--- src/rtl/bezier_segment_sequencer.sv ---
// Steps x across one cubic Bezier segment through a non-stallable 2-stage evaluator,
// using FIFO credits for flow control, and streams absolute position samples.
module bezier_segment_sequencer #(
  parameter int FIFO_DEPTH   = 4,
  parameter int EVAL_LATENCY = 2
) (
  input  logic               clk,
  input  logic               rst_n,
  input  logic               cmd_valid,
  output logic               cmd_ready,
  input  logic signed [22:0] cmd_a,
  input  logic signed [22:0] cmd_b,
  input  logic signed [22:0] cmd_c,
  input  logic [15:0]        cmd_dx,
  input  logic [15:0]        cmd_n,
  input  logic signed [31:0] cmd_p0,
  output logic [16:0]        ev_x,
  output logic signed [22:0] ev_a,
  output logic signed [22:0] ev_b,
  output logic signed [22:0] ev_c,
  input  logic signed [23:0] ev_out,
  output logic               smp_valid,
  input  logic               smp_ready,
  output logic [31:0]        smp_pos,
  output logic               smp_last,
  output logic               busy,
  output logic               done
);

  localparam int PW = (FIFO_DEPTH > 1) ? $clog2(FIFO_DEPTH) : 1;
  localparam int CW = $clog2(FIFO_DEPTH + 1);
  localparam int IW = $clog2(EVAL_LATENCY + 2);

  typedef enum logic [1:0] {IDLE, RUN, DRAIN, DONE} state_t;

  state_t                  state_q, state_d;
  logic signed [22:0]      a_q, a_d, b_q, b_d, c_q, c_d;
  logic [15:0]             dx_q, dx_d, n_q, n_d, k_q, k_d;
  logic [31:0]             p0_q, p0_d;
  logic [16:0]             x_q, x_d;
  logic                    x_vld_q, x_vld_d, x_last_q, x_last_d;
  logic [EVAL_LATENCY-1:0] tag_q, tag_d, tag_last_q, tag_last_d;
  logic [FIFO_DEPTH-1:0][31:0] pos_mem_q, pos_mem_d;
  logic [FIFO_DEPTH-1:0]   last_mem_q, last_mem_d;
  logic [PW-1:0]           wr_ptr_q, wr_ptr_d, rd_ptr_q, rd_ptr_d;
  logic [CW-1:0]           count_q, count_d;

  logic [IW-1:0] inflight;
  logic [7:0]    credit_used;
  logic [16:0]   x_sum, x_sat;
  logic [15:0]   k_next;
  logic          issue, push, pop;
  logic [31:0]   push_pos;

  function automatic logic [PW-1:0] ptr_inc(input logic [PW-1:0] p);
    return (p == PW'(FIFO_DEPTH - 1)) ? '0 : p + PW'(1);
  endfunction

  assign ev_x      = x_q;
  assign ev_a      = a_q;
  assign ev_b      = b_q;
  assign ev_c      = c_q;
  assign smp_valid = (count_q != '0);
  assign smp_pos   = pos_mem_q[rd_ptr_q];
  assign smp_last  = smp_valid & last_mem_q[rd_ptr_q];
  assign busy      = (state_q != IDLE);

  always_comb begin
    state_d    = state_q;
    a_d        = a_q;
    b_d        = b_q;
    c_d        = c_q;
    dx_d       = dx_q;
    n_d        = n_q;
    k_d        = k_q;
    p0_d       = p0_q;
    x_d        = x_q;
    pos_mem_d  = pos_mem_q;
    last_mem_d = last_mem_q;
    wr_ptr_d   = wr_ptr_q;
    rd_ptr_d   = rd_ptr_q;
    count_d    = count_q;
    cmd_ready  = 1'b0;
    done       = 1'b0;
    issue      = 1'b0;

    // Credits cover every issue not yet retired: the x register stage plus each tag stage.
    inflight = IW'(x_vld_q);
    for (int i = 0; i < EVAL_LATENCY; i++) begin
      inflight = inflight + IW'(tag_q[i]);
    end
    credit_used = 8'(count_q) + 8'(inflight);

    x_sum    = x_q + {1'b0, dx_q};
    x_sat    = (x_sum > 17'd65535) ? 17'd65535 : x_sum;
    k_next   = k_q + 16'd1;
    push     = tag_q[EVAL_LATENCY-1];
    push_pos = p0_q + {{8{ev_out[23]}}, ev_out};
    pop      = smp_valid && smp_ready;

    case (state_q)
      IDLE: begin
        cmd_ready = 1'b1;
        if (cmd_valid) begin
          a_d     = cmd_a;
          b_d     = cmd_b;
          c_d     = cmd_c;
          dx_d    = cmd_dx;
          n_d     = cmd_n;
          p0_d    = cmd_p0;
          k_d     = '0;
          x_d     = '0;
          state_d = (cmd_n == 16'd0) ? DONE : RUN;
        end
      end
      RUN: begin
        if ((k_q < n_q) && (credit_used < 8'(FIFO_DEPTH))) begin
          issue = 1'b1;
          k_d   = k_next;
          x_d   = x_sat;
          if (k_next == n_q) state_d = DRAIN;
        end
      end
      DRAIN: begin
        if (pop && smp_last && (inflight == '0)) state_d = DONE;
      end
      DONE: begin
        done    = 1'b1;
        state_d = IDLE;
      end
      default: state_d = IDLE;
    endcase

    x_vld_d       = issue;
    x_last_d      = issue && (k_next == n_q);
    tag_d[0]      = x_vld_q;
    tag_last_d[0] = x_last_q;
    for (int i = 1; i < EVAL_LATENCY; i++) begin
      tag_d[i]      = tag_q[i-1];
      tag_last_d[i] = tag_last_q[i-1];
    end

    if (push) begin
      pos_mem_d[wr_ptr_q]  = push_pos;
      last_mem_d[wr_ptr_q] = tag_last_q[EVAL_LATENCY-1];
      wr_ptr_d             = ptr_inc(wr_ptr_q);
    end
    if (pop) rd_ptr_d = ptr_inc(rd_ptr_q);
    case ({push, pop})
      2'b10:   count_d = count_q + CW'(1);
      2'b01:   count_d = count_q - CW'(1);
      default: count_d = count_q;
    endcase
  end

  always_ff @(posedge clk or negedge rst_n) begin
    if (!rst_n) begin
      state_q    <= IDLE;
      a_q        <= '0;
      b_q        <= '0;
      c_q        <= '0;
      dx_q       <= '0;
      n_q        <= '0;
      k_q        <= '0;
      p0_q       <= '0;
      x_q        <= '0;
      x_vld_q    <= 1'b0;
      x_last_q   <= 1'b0;
      tag_q      <= '0;
      tag_last_q <= '0;
      pos_mem_q  <= '0;
      last_mem_q <= '0;
      wr_ptr_q   <= '0;
      rd_ptr_q   <= '0;
      count_q    <= '0;
    end else begin
      state_q    <= state_d;
      a_q        <= a_d;
      b_q        <= b_d;
      c_q        <= c_d;
      dx_q       <= dx_d;
      n_q        <= n_d;
      k_q        <= k_d;
      p0_q       <= p0_d;
      x_q        <= x_d;
      x_vld_q    <= x_vld_d;
      x_last_q   <= x_last_d;
      tag_q      <= tag_d;
      tag_last_q <= tag_last_d;
      pos_mem_q  <= pos_mem_d;
      last_mem_q <= last_mem_d;
      wr_ptr_q   <= wr_ptr_d;
      rd_ptr_q   <= rd_ptr_d;
      count_q    <= count_d;
    end
  end

  // The credit rule must make a push into a full FIFO without a pop unreachable.
  assert property (@(posedge clk) disable iff (!rst_n)
    !(push && !pop && (count_q == CW'(FIFO_DEPTH))));

endmodule
--- config.mk ---
export PLATFORM = ihp-sg13g2
export DESIGN_NAME = bezier_segment_sequencer
export DESIGN_NICKNAME = d
export VERILOG_FILES = /design/src/rtl/bezier_segment_sequencer.sv
export SDC_FILE = /design/constraint.sdc
export NUM_CORES = 1
export LEC_CHECK = 0
export BUFFER_PORTS_ARGS = -buffer_cell sg13g2_buf_2
export CAP_MARGIN = 10
export CORE_MARGIN = 25
export CORE_UTILIZATION = 47
export DETAILED_ROUTE_END_ITERATION = 8
export PLACE_DENSITY = 0.74
export SLEW_MARGIN = 20
export SYNTH_ARGS = -nofsm -noshare
export SYNTH_HDL_FRONTEND = slang
export SYNTH_SLANG_ARGS = --single-unit
--- constraint.sdc ---
create_clock -name clk -period 3.35 [get_ports clk]
set_clock_uncertainty 0.05 [all_clocks]
set_input_delay 0.67 -clock clk [delete_from_list [all_inputs] [get_ports clk]]
set_output_delay 0.67 -clock clk [all_outputs]
set_load 0.02 [all_outputs]
==> impl_results.html, run 1 <==
<table>
<tr><th>Metric</th><th>Value</th></tr>
<tr><th colspan="2">Clock network</th></tr>
<tr><td>CTS max path bufs</td><td>3</td></tr>
<tr><td>Number of H-tree branching levels</td><td>3</td></tr>
<tr><td>Number of cells upsized or downsized after cts</td><td>0</td></tr>
<tr><td>CTS Hold Buffers Added</td><td>0</td></tr>
<tr><td>Clock edge transition at the registers on the reported setup and hold paths</td><td>0.03 ns</td></tr>
<tr><td>Clock root buffer</td><td>sg13g2_buf_8</td></tr>
<tr><td>TritonCTS Sinks</td><td>312</td></tr>
<tr><td>CTS tree</td><td>built</td></tr>
<tr><td>CTS buffer count</td><td>between 40 and 50</td></tr>
<tr><td>Insertion delay to the later sink of the worst-skew pair</td><td>between 0.3 and 0.4 ns</td></tr>
<tr><td>Post-CTS Setup Inserts</td><td>0</td></tr>
<tr><th colspan="2">Power and ir drop</th></tr>
<tr><td>IR Drop Worst-Case VDD</td><td>0.00476 V</td></tr>
<tr><td>Pwr/cell area</td><td>roughly 430 nW/um^2</td></tr>
<tr><td>Leakage component of the power</td><td>between 1500 and 2000 nW</td></tr>
<tr><td>Total chip power</td><td>14.2 mW</td></tr>
<tr><th colspan="2">Logic synthesis</th></tr>
<tr><td>Area contributors post-synth</td><td>sg13g2_dfrbpq_1 (54%), sg13g2_mux2_1 (8.5%), sg13g2_o21ai_1 (6.7%)</td></tr>
<tr><td>Post-synthesis simple-gate area fraction</td><td>13.5%</td></tr>
<tr><td>Compound-gate portion of the synthesized area</td><td>about a tenth</td></tr>
<tr><td>Number of flip-flops and latches in the synthesized netlist</td><td>around 310</td></tr>
<tr><td>Multiplexer share of the synthesized area</td><td>roughly 13%</td></tr>
<tr><td>Number of warnings printed during yosys synthesis</td><td>1</td></tr>
<tr><td>Mean instance size in the synthesized netlist</td><td>18.8 um^2</td></tr>
<tr><td>Fraction of synthesized cell area taken by the top area cell type</td><td>between 50% and 60%</td></tr>
<tr><td>Cell Area, Synth</td><td>~29000 um^2</td></tr>
<tr><td>Largest area contributor in the netlist</td><td>sg13g2_dfrbpq_1</td></tr>
<tr><td>Post-synthesis net count</td><td>around 1700</td></tr>
<tr><td>Synthesized instance count</td><td>approximately 1500</td></tr>
<tr><td>Count of unique library cells instantiated by Yosys</td><td>36</td></tr>
<tr><td>Xor-xnor portion of the synthesized cell area</td><td>around 4.8%</td></tr>
<tr><td>Sequential share of the synthesized area</td><td>~54%</td></tr>
<tr><td>Dominant combinational cell family by area after synthesis</td><td>simple AND/OR/NAND/NOR gates</td></tr>
<tr><th colspan="2">GRT</th></tr>
<tr><td>Combined global-route utilization of all metal layers</td><td>8.60%</td></tr>
<tr><td>Initial antenna violation count</td><td>0</td></tr>
<tr><td>Congestion Overflow GR</td><td>0</td></tr>
<tr><td>Vias in the first global route</td><td>between 10000 and 15000</td></tr>
<tr><td>Wire length of the first global-routing pass</td><td>90.1 mm</td></tr>
<tr><td>Pin count of the biggest net entering global routing</td><td>9</td></tr>
<tr><th colspan="2">Detailed routing</th></tr>
<tr><td>Iteration-0 DRC Markers</td><td>708</td></tr>
<tr><td>Post-route DRC violation count</td><td>0</td></tr>
<tr><td>Final WL</td><td>~59 mm</td></tr>
<tr><td>DR WL Metal4</td><td>approximately 1.6 mm</td></tr>
<tr><td>Vias</td><td>between 10000 and 15000</td></tr>
<tr><td>Routed length per instance</td><td>31.8 um</td></tr>
<tr><td>Metal3 Wirelength</td><td>26.0 mm</td></tr>
<tr><td>Via density</td><td>approximately 6.5</td></tr>
<tr><td>Number of nets with antenna violations after routing</td><td>0</td></tr>
<tr><td>Router iterations before antenna repair</td><td>4</td></tr>
<tr><td>Routed Metal2 length</td><td>~32 mm</td></tr>
<tr><th colspan="2">Status</th></tr>
<tr><td>Outcome</td><td>finished clean</td></tr>
<tr><th colspan="2">Setup path</th></tr>
<tr><td>Critical Path Start Type</td><td>input pin</td></tr>
<tr><td>Setup crit end kind</td><td>register</td></tr>
<tr><td>Worst setup path category</td><td>in2reg</td></tr>
<tr><td>Maximum fanout along the worst path</td><td>7</td></tr>
<tr><td>CP max stage delay</td><td>around 0.28 ns</td></tr>
<tr><td>Arrival time of the worst setup path</td><td>between 2 and 3 ns</td></tr>
<tr><td>Cell-by-cell trace of the critical path</td><td>buf_2 -&gt; xor2_1 -&gt; nand2_1 -&gt; a21oi_1 -&gt; nand3_1 -&gt; a21oi_1 -&gt; o21ai_1 -&gt; a21oi_2 -&gt; a22oi_1 -&gt; mux2_1 -&gt; xor2_1 -&gt; o21ai_1</td></tr>
<tr><td>Data required time at the worst endpoint</td><td>3.48 ns</td></tr>
<tr><td>Slowest cell on the critical path</td><td>sg13g2_a22oi_1</td></tr>
<tr><th colspan="2">Timing</th></tr>
<tr><td>Least-Margin Pin Slew</td><td>between 0.4 and 0.5 ns</td></tr>
<tr><td>Unrepaired setup endpoints after global routing</td><td>no</td></tr>
<tr><td>Setup Viol. Count Final</td><td>0</td></tr>
<tr><td>Number of max-fanout violations in the final report</td><td>0</td></tr>
<tr><td>Slew Viols, Final</td><td>0</td></tr>
<tr><td>Smallest hold slack</td><td>~0.14 ns</td></tr>
<tr><td>Relative slew margins</td><td>83.8%</td></tr>
<tr><td>Achievable clock frequency</td><td>389 MHz</td></tr>
<tr><td>Post-layout min period</td><td>around 2.6 ns</td></tr>
<tr><td>Setup TNS Final</td><td>0 ns</td></tr>
<tr><td>Final Hold Viols</td><td>0</td></tr>
<tr><td>Period utilization</td><td>between 70 and 80%</td></tr>
<tr><th colspan="2">Floorplanning</th></tr>
<tr><td>Inserted tap cell count</td><td>0</td></tr>
<tr><td>Row cnt</td><td>64</td></tr>
<tr><td>Core Region</td><td>~60000 um^2</td></tr>
<tr><td>Chip Width</td><td>296 um</td></tr>
<tr><td>Die Span Y</td><td>between 200 and 300 um</td></tr>
<tr><td>Full die area</td><td>87900 um^2</td></tr>
<tr><td>Effective utilization at floorplan</td><td>a little under half</td></tr>
<tr><td>Ports</td><td>~280</td></tr>
<tr><th colspan="2">Layout</th></tr>
<tr><td>Layout cell share with drive strength beyond 1</td><td>a little under a fifth</td></tr>
<tr><td>Synthesis-to-finish area growth</td><td>16.1%</td></tr>
<tr><td>Layout Cells excl Fill</td><td>1868</td></tr>
<tr><td>Most frequent cells in the layout</td><td>sg13g2_dfrbpq_1 (312), sg13g2_buf_2 (291), sg13g2_o21ai_1 (212)</td></tr>
<tr><td>ANT cells</td><td>0</td></tr>
<tr><td>Most frequent standard cell in the layout excluding fill and tap cells</td><td>sg13g2_dfrbpq_1</td></tr>
<tr><td>Nets@finish</td><td>a little over 2000</td></tr>
<tr><th colspan="2">Placement</th></tr>
<tr><td>Port-buffer cells</td><td>approximately 280</td></tr>
<tr><td>Post-DP HPWL</td><td>47.4 mm</td></tr>
<tr><td>Inst Count DP</td><td>approximately 1800</td></tr>
<tr><td>RD Place Congestion</td><td>0.570</td></tr>
<tr><th colspan="2">Job</th></tr>
<tr><td>Number of maximum-capacitance violations</td><td>0</td></tr>
<tr><th colspan="2">Hold path</th></tr>
<tr><td>Hold/Removal Path Class</td><td>reg2reg</td></tr>
</table>
## through the flow
step | instance area (um^2) | setup slack (ns) | utilization, %
2_1_floorplan | 28500 | 1.02 | -
3_3_place_gp | 31100 | 0.567 | 52.3
3_5_place_dp | 31100 | 0.481 | 52.3
4_1_cts | 33100 | 0.825 | 55.7
5_1_grt | 33100 | 0.606 | 55.7
6_report | 33100 | 0.777 | 55.7
## cell type report
cell class / instances / area (um^2)
inverter: 45 / 247
fill: 3075 / 26300
sequential: 312 / 15300
multi-input combinational: 1030 / 11900
clock buffer: 49 / 2030
timing repair buffer: 431 / 3660
tie: 1 / 7.26
## registers in the layout (all words and copies together), names as in the netlist, 2 cells and up
| name | flops |
|---|---|
| count_q | 3 |
| p0_q | 32 |
| state_q | 2 |
| wr_ptr_q | 2 |
| last_mem_q | 4 |
| k_q | 16 |
| tag_last_q | 2 |
| ev_x | 16 |
| rd_ptr_q | 2 |
| pos_mem_q | 128 |
| n_q | 16 |
| dx_q | 16 |
| ev_a | 23 |
| ev_c | 23 |
| tag_q | 2 |
| ev_b | 23 |
## cell families (layout without fill, tap and decap cells)
logic type,Yosys count,after routing
XOR/XNOR,94,94
AO/OA/AOI/OAI,309,309
buffers and inverters,171,525
flip-flops,312,312
multiplexers,166,166
AND/OR/NAND/NOR,461,461
other,1,1
## critical path, delay by kind of cell
family / cells / cell delay (ns)
compound gates: 6 / 1.01
buf+inv: 1 / 0.09
xor+xnor: 2 / 0.34
simple gates: 2 / 0.37
mux: 1 / 0.21
## synthesized netlist by cell type (all sizes together)
cell type and number:
mux4 33, a22oi 16, or2 8, o21ai 212
and3 12, nand3 33, and4 1, and2 25
nor4 13, nor2b 18, nor3 24, a21oi 43
nand3b 3, xnor2 62, xor2 32, nand4 21
dfrbpq 312, nor2 68, buf 126, mux2 133
nand2b 22, inv 45, or4 1, a21o 16
a221oi 22, or3 3, tielo 1, nand2 209
## report_power, final
part | switching [mW] | internal (mW)
combinational | 2.08 | 1.76
sequential | 0.606 | 6.76
clock | 1.06 | 1.93
total | 3.74 | 10.4
## final timing paths
| kind | startpoint | to | slack (ns) | cells past startpoint |
|---|---|---|---|---|
| worst max-delay path | ev_out[8] | pos_mem_q[57] | 0.78 | 12 |
| worst min-delay path | tag_last_q[0] | tag_last_q[1] | 0.14 | 0 |
| worst max register to register | k_q[5] | ev_x[8] | 0.88 | 13 |
| worst min register to register | tag_last_q[0] | tag_last_q[1] | 0.14 | 0 |
| max in group asynchronous | rst_n | pos_mem_q[40] | 1.73 | 5 |
| min in group asynchronous | rst_n | n_q[5] | 0.61 | 1 |
## metal layers
| metal | up-vias | track usage (%) | share of wire (%) |
|---|---|---|---|
| Metal1 | 6235 | - | - |
| Metal2 | 5608 | 21.4 | 54 |
| Metal3 | 240 | 13.6 | 44 |
| Metal4 | 2 | 0.275 | 2.7 |
| Metal5 | - | 0 | 0 |
No activity file was read; power rests on OpenSTA's default activity.
==> run 2: changes to the inputs <==
ABC_AREA = 1   (was not set)
PLACE_DENSITY = 0.77   (was 0.74)
clock period = 2.05 ns   (was 3.35 ns; I/O delays follow)
==> impl_results.html, run 2 <==
<table>
<tr><th>Metric</th><th>Value</th></tr>
<tr><th colspan="2">Clock network</th></tr>
<tr><td>CTS buffer count</td><td>48 (unchanged)</td></tr>
<tr><td>CTS tree</td><td>built</td></tr>
<tr><td>Number of H-tree branching levels</td><td>3 (unchanged)</td></tr>
<tr><td>TritonCTS Sinks</td><td>312 (unchanged)</td></tr>
<tr><td>Insertion delay to the later sink of the worst-skew pair</td><td>0.31 ns (about the same)</td></tr>
<tr><td>Clock root buffer</td><td>sg13g2_buf_8</td></tr>
<tr><td>Clock edge transition at the registers on the reported setup and hold paths</td><td>0.03 ns (about the same)</td></tr>
<tr><td>CTS max path bufs</td><td>3 (unchanged)</td></tr>
<tr><th colspan="2">Timing</th></tr>
<tr><td>Relative slew margins</td><td>81.9% (-1.9 points)</td></tr>
<tr><td>Unrepaired setup endpoints after global routing</td><td>yes</td></tr>
<tr><td>Number of max-fanout violations in the final report</td><td>0 (unchanged)</td></tr>
<tr><td>Final worst setup slack</td><td>-0.307 ns (-1.08 ns)</td></tr>
<tr><td>Slew Viols, Final</td><td>0 (unchanged)</td></tr>
<tr><td>Final Hold Viols</td><td>0 (unchanged)</td></tr>
<tr><td>Post-layout min period</td><td>approximately 2.4 ns</td></tr>
<tr><td>Period utilization</td><td>115%</td></tr>
<tr><td>Least-Margin Pin Slew</td><td>0.454 ns (+0.0486 ns)</td></tr>
<tr><td>Achievable clock frequency</td><td>approximately 420 MHz</td></tr>
<tr><td>Setup Viol. Count Final</td><td>63 (+63)</td></tr>
<tr><th colspan="2">Placement</th></tr>
<tr><td>Inst Count DP</td><td>2075 (+14%)</td></tr>
<tr><td>RD Place Congestion</td><td>0.614 (+7.8%)</td></tr>
<tr><td>Post-DP HPWL</td><td>48.1 mm (+1.4%)</td></tr>
<tr><td>Port-buffer cells</td><td>282 (unchanged)</td></tr>
<tr><th colspan="2">Hold path</th></tr>
<tr><td>WHS Endpoint</td><td>tag_last_q[0]</td></tr>
<tr><td>Startpoint of the worst hold path</td><td>x_last_q</td></tr>
<tr><td>Count of cells along the worst hold path</td><td>0 (unchanged)</td></tr>
<tr><td>Hold/Removal Path Class</td><td>reg2reg</td></tr>
<tr><th colspan="2">Layout</th></tr>
<tr><td>Nets@finish</td><td>2451 (+21%)</td></tr>
<tr><td>Most frequent standard cell in the layout excluding fill and tap cells</td><td>sg13g2_buf_1</td></tr>
<tr><td>Largest register FFs</td><td>128 (unchanged)</td></tr>
<tr><td>Most frequent cells in the layout</td><td>sg13g2_buf_1 (347), sg13g2_buf_2 (334), sg13g2_dfrbpq_1 (303)</td></tr>
<tr><td>Synthesis-to-finish area growth</td><td>28.0%</td></tr>
<tr><td>ANT cells</td><td>0 (unchanged)</td></tr>
<tr><td>Final standard cell utilization of the core</td><td>61.6% (+5.8 points)</td></tr>
<tr><td>Leading registers by flop count</td><td>pos_mem_q: 128 flops, p0_q: 32 flops</td></tr>
<tr><td>Layout Cells excl Fill</td><td>2289 (+23%)</td></tr>
<tr><td>Reg with most FFs</td><td>pos_mem_q</td></tr>
<tr><td>Layout cell share with drive strength beyond 1</td><td>24.9% (+6.1 points)</td></tr>
<tr><th colspan="2">GRT</th></tr>
<tr><td>Wire length of the first global-routing pass</td><td>96.7 mm (+7.3%)</td></tr>
<tr><td>Pin count of the biggest net entering global routing</td><td>9 (unchanged)</td></tr>
<tr><td>Congestion Overflow GR</td><td>0 (unchanged)</td></tr>
<tr><td>Vias in the first global route</td><td>14100 (+11%)</td></tr>
<tr><td>Combined global-route utilization of all metal layers</td><td>9.51% (+0.91 points)</td></tr>
<tr><td>Initial antenna violation count</td><td>0 (unchanged)</td></tr>
<tr><th colspan="2">Logic synthesis</th></tr>
<tr><td>Multiplexer share of the synthesized area</td><td>9.20% (-3.7 points)</td></tr>
<tr><td>Cell with the most instances after synthesis</td><td>sg13g2_dfrbpq_1</td></tr>
<tr><td>Mean instance size in the synthesized netlist</td><td>17.3 um^2 (-8.2%)</td></tr>
<tr><td>Synth Flop Type</td><td>sg13g2_dfrbpq_1</td></tr>
<tr><td>Number of warnings printed during yosys synthesis</td><td>1 (unchanged)</td></tr>
<tr><td>Xor-xnor portion of the synthesized cell area</td><td>4.02% (-0.77 points)</td></tr>
<tr><td>Post-synthesis net count</td><td>1770 (+5.7%)</td></tr>
<tr><td>Cell Area, Synth</td><td>27800 um^2 (-2.5%)</td></tr>
<tr><td>Fraction of synthesized cell area taken by the top area cell type</td><td>54.9% (+1.4 points)</td></tr>
<tr><td>Commonest cells in the netlist</td><td>sg13g2_dfrbpq_1 (312), sg13g2_nand2_1 (252), sg13g2_a21oi_1 (194)</td></tr>
<tr><td>Number of flip-flops and latches in the synthesized netlist</td><td>312 (unchanged)</td></tr>
<tr><td>Largest area contributor in the netlist</td><td>sg13g2_dfrbpq_1</td></tr>
<tr><td>Compound-gate portion of the synthesized area</td><td>10.3% (-0.36 points)</td></tr>
<tr><td>Count of unique library cells instantiated by Yosys</td><td>30 (-17%)</td></tr>
<tr><td>Sequential share of the synthesized area</td><td>54.9% (+1.4 points)</td></tr>
<tr><td>Area contributors post-synth</td><td>sg13g2_dfrbpq_1 (55%), sg13g2_mux2_1 (9.1%), sg13g2_nand2_1 (6.6%)</td></tr>
<tr><td>Post-synthesis simple-gate area fraction</td><td>17.1% (+3.7 points)</td></tr>
<tr><td>Dominant combinational cell family by area after synthesis</td><td>simple AND/OR/NAND/NOR gates</td></tr>
<tr><td>Synthesized instance count</td><td>1609 (+6.3%)</td></tr>
<tr><th colspan="2">Floorplanning</th></tr>
<tr><td>Full die area</td><td>86100 um^2 (-2.0%)</td></tr>
<tr><td>Core Region</td><td>57800 um^2 (-2.7%)</td></tr>
<tr><td>Chip Width</td><td>293 um (-1.0%)</td></tr>
<tr><td>Die Span Y</td><td>293 um (-1.0%)</td></tr>
<tr><td>Effective utilization at floorplan</td><td>48.1% (+0.13 points)</td></tr>
<tr><td>Inserted tap cell count</td><td>0 (unchanged)</td></tr>
<tr><td>Row cnt</td><td>63 (-1.6%)</td></tr>
<tr><td>Ports</td><td>284 (unchanged)</td></tr>
<tr><th colspan="2">Setup path</th></tr>
<tr><td>Slowest cell on the critical path</td><td>sg13g2_dfrbpq_2</td></tr>
<tr><td>Worst path most repeated cell</td><td>sg13g2_buf_1</td></tr>
<tr><td>Critical Path Start Type</td><td>register</td></tr>
<tr><td>Worst setup path category</td><td>reg2reg</td></tr>
<tr><td>Arrival time of the worst setup path</td><td>2.50 ns (-0.20 ns)</td></tr>
<tr><td>Worst r2r src</td><td>ev_x[0]</td></tr>
<tr><td>Maximum fanout along the worst path</td><td>2 (-5)</td></tr>
<tr><td>Cell depth of the worst flop-to-flop path</td><td>29 (+16)</td></tr>
<tr><td>Setup crit end kind</td><td>register</td></tr>
<tr><td>R2R setup slack</td><td>-0.31 ns (-1.19 ns)</td></tr>
<tr><td>Data required time at the worst endpoint</td><td>2.19 ns (-1.29 ns)</td></tr>
<tr><td>CP max stage delay</td><td>0.19 ns (-0.09 ns)</td></tr>
<tr><td>Endpoint of the most critical register-to-register path</td><td>ev_x[4]</td></tr>
<tr><th colspan="2">Status</th></tr>
<tr><td>Outcome</td><td>finished with violations</td></tr>
<tr><td>Violations in the final reports</td><td>negative setup slack</td></tr>
<tr><th colspan="2">Detailed routing</th></tr>
<tr><td>Metal3 Wirelength</td><td>29.0 mm (+12%)</td></tr>
<tr><td>Via density</td><td>5.84 (-9.7%)</td></tr>
<tr><td>Top sig layer</td><td>Metal5</td></tr>
<tr><td>DR WL Metal4</td><td>1.64 mm (+0.55%)</td></tr>
<tr><td>Routed length per instance</td><td>27.6 um (-13%)</td></tr>
<tr><td>Router iterations before antenna repair</td><td>5 (+1)</td></tr>
<tr><td>Routed Metal2 length</td><td>32.4 mm (+2.0%)</td></tr>
<tr><td>Post-route DRC violation count</td><td>0 (unchanged)</td></tr>
<tr><td>Final WL</td><td>63.1 mm (+6.2%)</td></tr>
<tr><td>Vias</td><td>13400 (+11%)</td></tr>
<tr><td>Iteration-0 DRC Markers</td><td>601 (-15%)</td></tr>
<tr><td>Number of nets with antenna violations after routing</td><td>0 (unchanged)</td></tr>
<tr><th colspan="2">Power and ir drop</th></tr>
<tr><td>IR Drop Worst-Case VDD</td><td>0.0245 V (+420%)</td></tr>
<tr><td>Pwr/cell area</td><td>794 nW/um^2 (+85%)</td></tr>
<tr><td>Leakage component of the power</td><td>1650 nW (-12%)</td></tr>
<tr><th colspan="2">Job</th></tr>
<tr><td>Number of maximum-capacitance violations</td><td>0 (unchanged)</td></tr>
</table>
==> run 2: cell types whose count changed in the layout (fill, tap and decap cells not counted), moves of 52 or more <==
| cell | before | now |
|---|---|---|
| sg13g2_nor2_1 | 65 | 163 |
| sg13g2_a21oi_1 | 40 | 165 |
| sg13g2_inv_1 | 44 | 96 |
| sg13g2_nand2_2 | 0 | 87 |
| sg13g2_o21ai_1 | 212 | 58 |
| sg13g2_buf_1 | 139 | 347 |
==> run 2: final cells by class <==
type / count / area [um^2]
inverters: 111 / 635
clock buffers: 49 / 2030
repair buffers: 705 / 6050
multi-input cells: 1111 / 11600
fillers: 2883 / 22200
tie cells: 1 / 7.26
flip-flops and latches: 312 / 15300
==> run 2: report_power, final <==
| part | internal, mW | total, mW | switching, mW |
|---|---|---|---|
| clock network | 3.15 | 4.85 | 1.70 |
| registers | 11.8 | 12.9 | 1.11 |
| logic | 4.69 | 10.6 | 5.86 |
| total | 19.6 | 28.3 | 8.66 |
==> run 2: worst max path at each step <==
stage                     startpoint  depth (start not counted)  slack, ns             end
after floorplan            ev_out[0]                         31      -0.20  pos_mem_q[127]
after global placement     ev_out[0]                         29      -0.44   pos_mem_q[30]
after detailed placement   ev_out[1]                         31      -0.54   pos_mem_q[95]
after CTS                    p0_q[0]                         31      -0.21   pos_mem_q[95]
after global routing         p0_q[1]                         30      -0.52  pos_mem_q[126]
final                        ev_x[0]                         29      -0.31         ev_x[4]
==> run 2: stage by stage <==
stage	TNS [ns]	hold slack (ns)	instance area, um^2	total power, mW	worst slack (ns)
after global routing	-28.67	0.143	35600	29.8	-0.518
after detailed placement	-27.18	0.134	32000	22.3	-0.539
final	-13.48	0.141	35600	28.3	-0.307
after CTS	-11.61	0.141	35500	27.9	-0.210
after floorplan	-6.68	0.134	27900	18.8	-0.196
after global placement	-22.27	0.134	32000	21.9	-0.439
==> run 2: repair_timing <==
| action | in CTS | in global routing |
|---|---|---|
| pin swaps | 24 | 41 |
| setup endpoints to repair | 62 | 112 |
| hold buffers | 0 | 0 |
| setup buffers | 197 | 25 |
| resized for setup | 19 | 82 |
==> run 2: worst max-delay path: cells and delay by family, from the launching register on <==
kind | cells | cell delay, ns
simple gates | 6 | 0.33
xor+xnor | 1 | 0.13
buf+inv | 20 | 1.31
flops | 1 | 0.19
compound gates | 2 | 0.23
==> run 2: metal layers <==
layer	up-vias	GRT usage (%)
Metal1	6943	-
Metal2	6116	22.8
Metal3	309	15.7
Metal4	4	0.276
Metal5	-	0
==> run 2: kinds of logic after synthesis <==
logic type / Yosys count
AND/OR/NAND/NOR: 593
flip-flops: 312
AO/OA/AOI/OAI: 300
buffers and inverters: 185
multiplexers: 141
XOR/XNOR: 77
other: 1
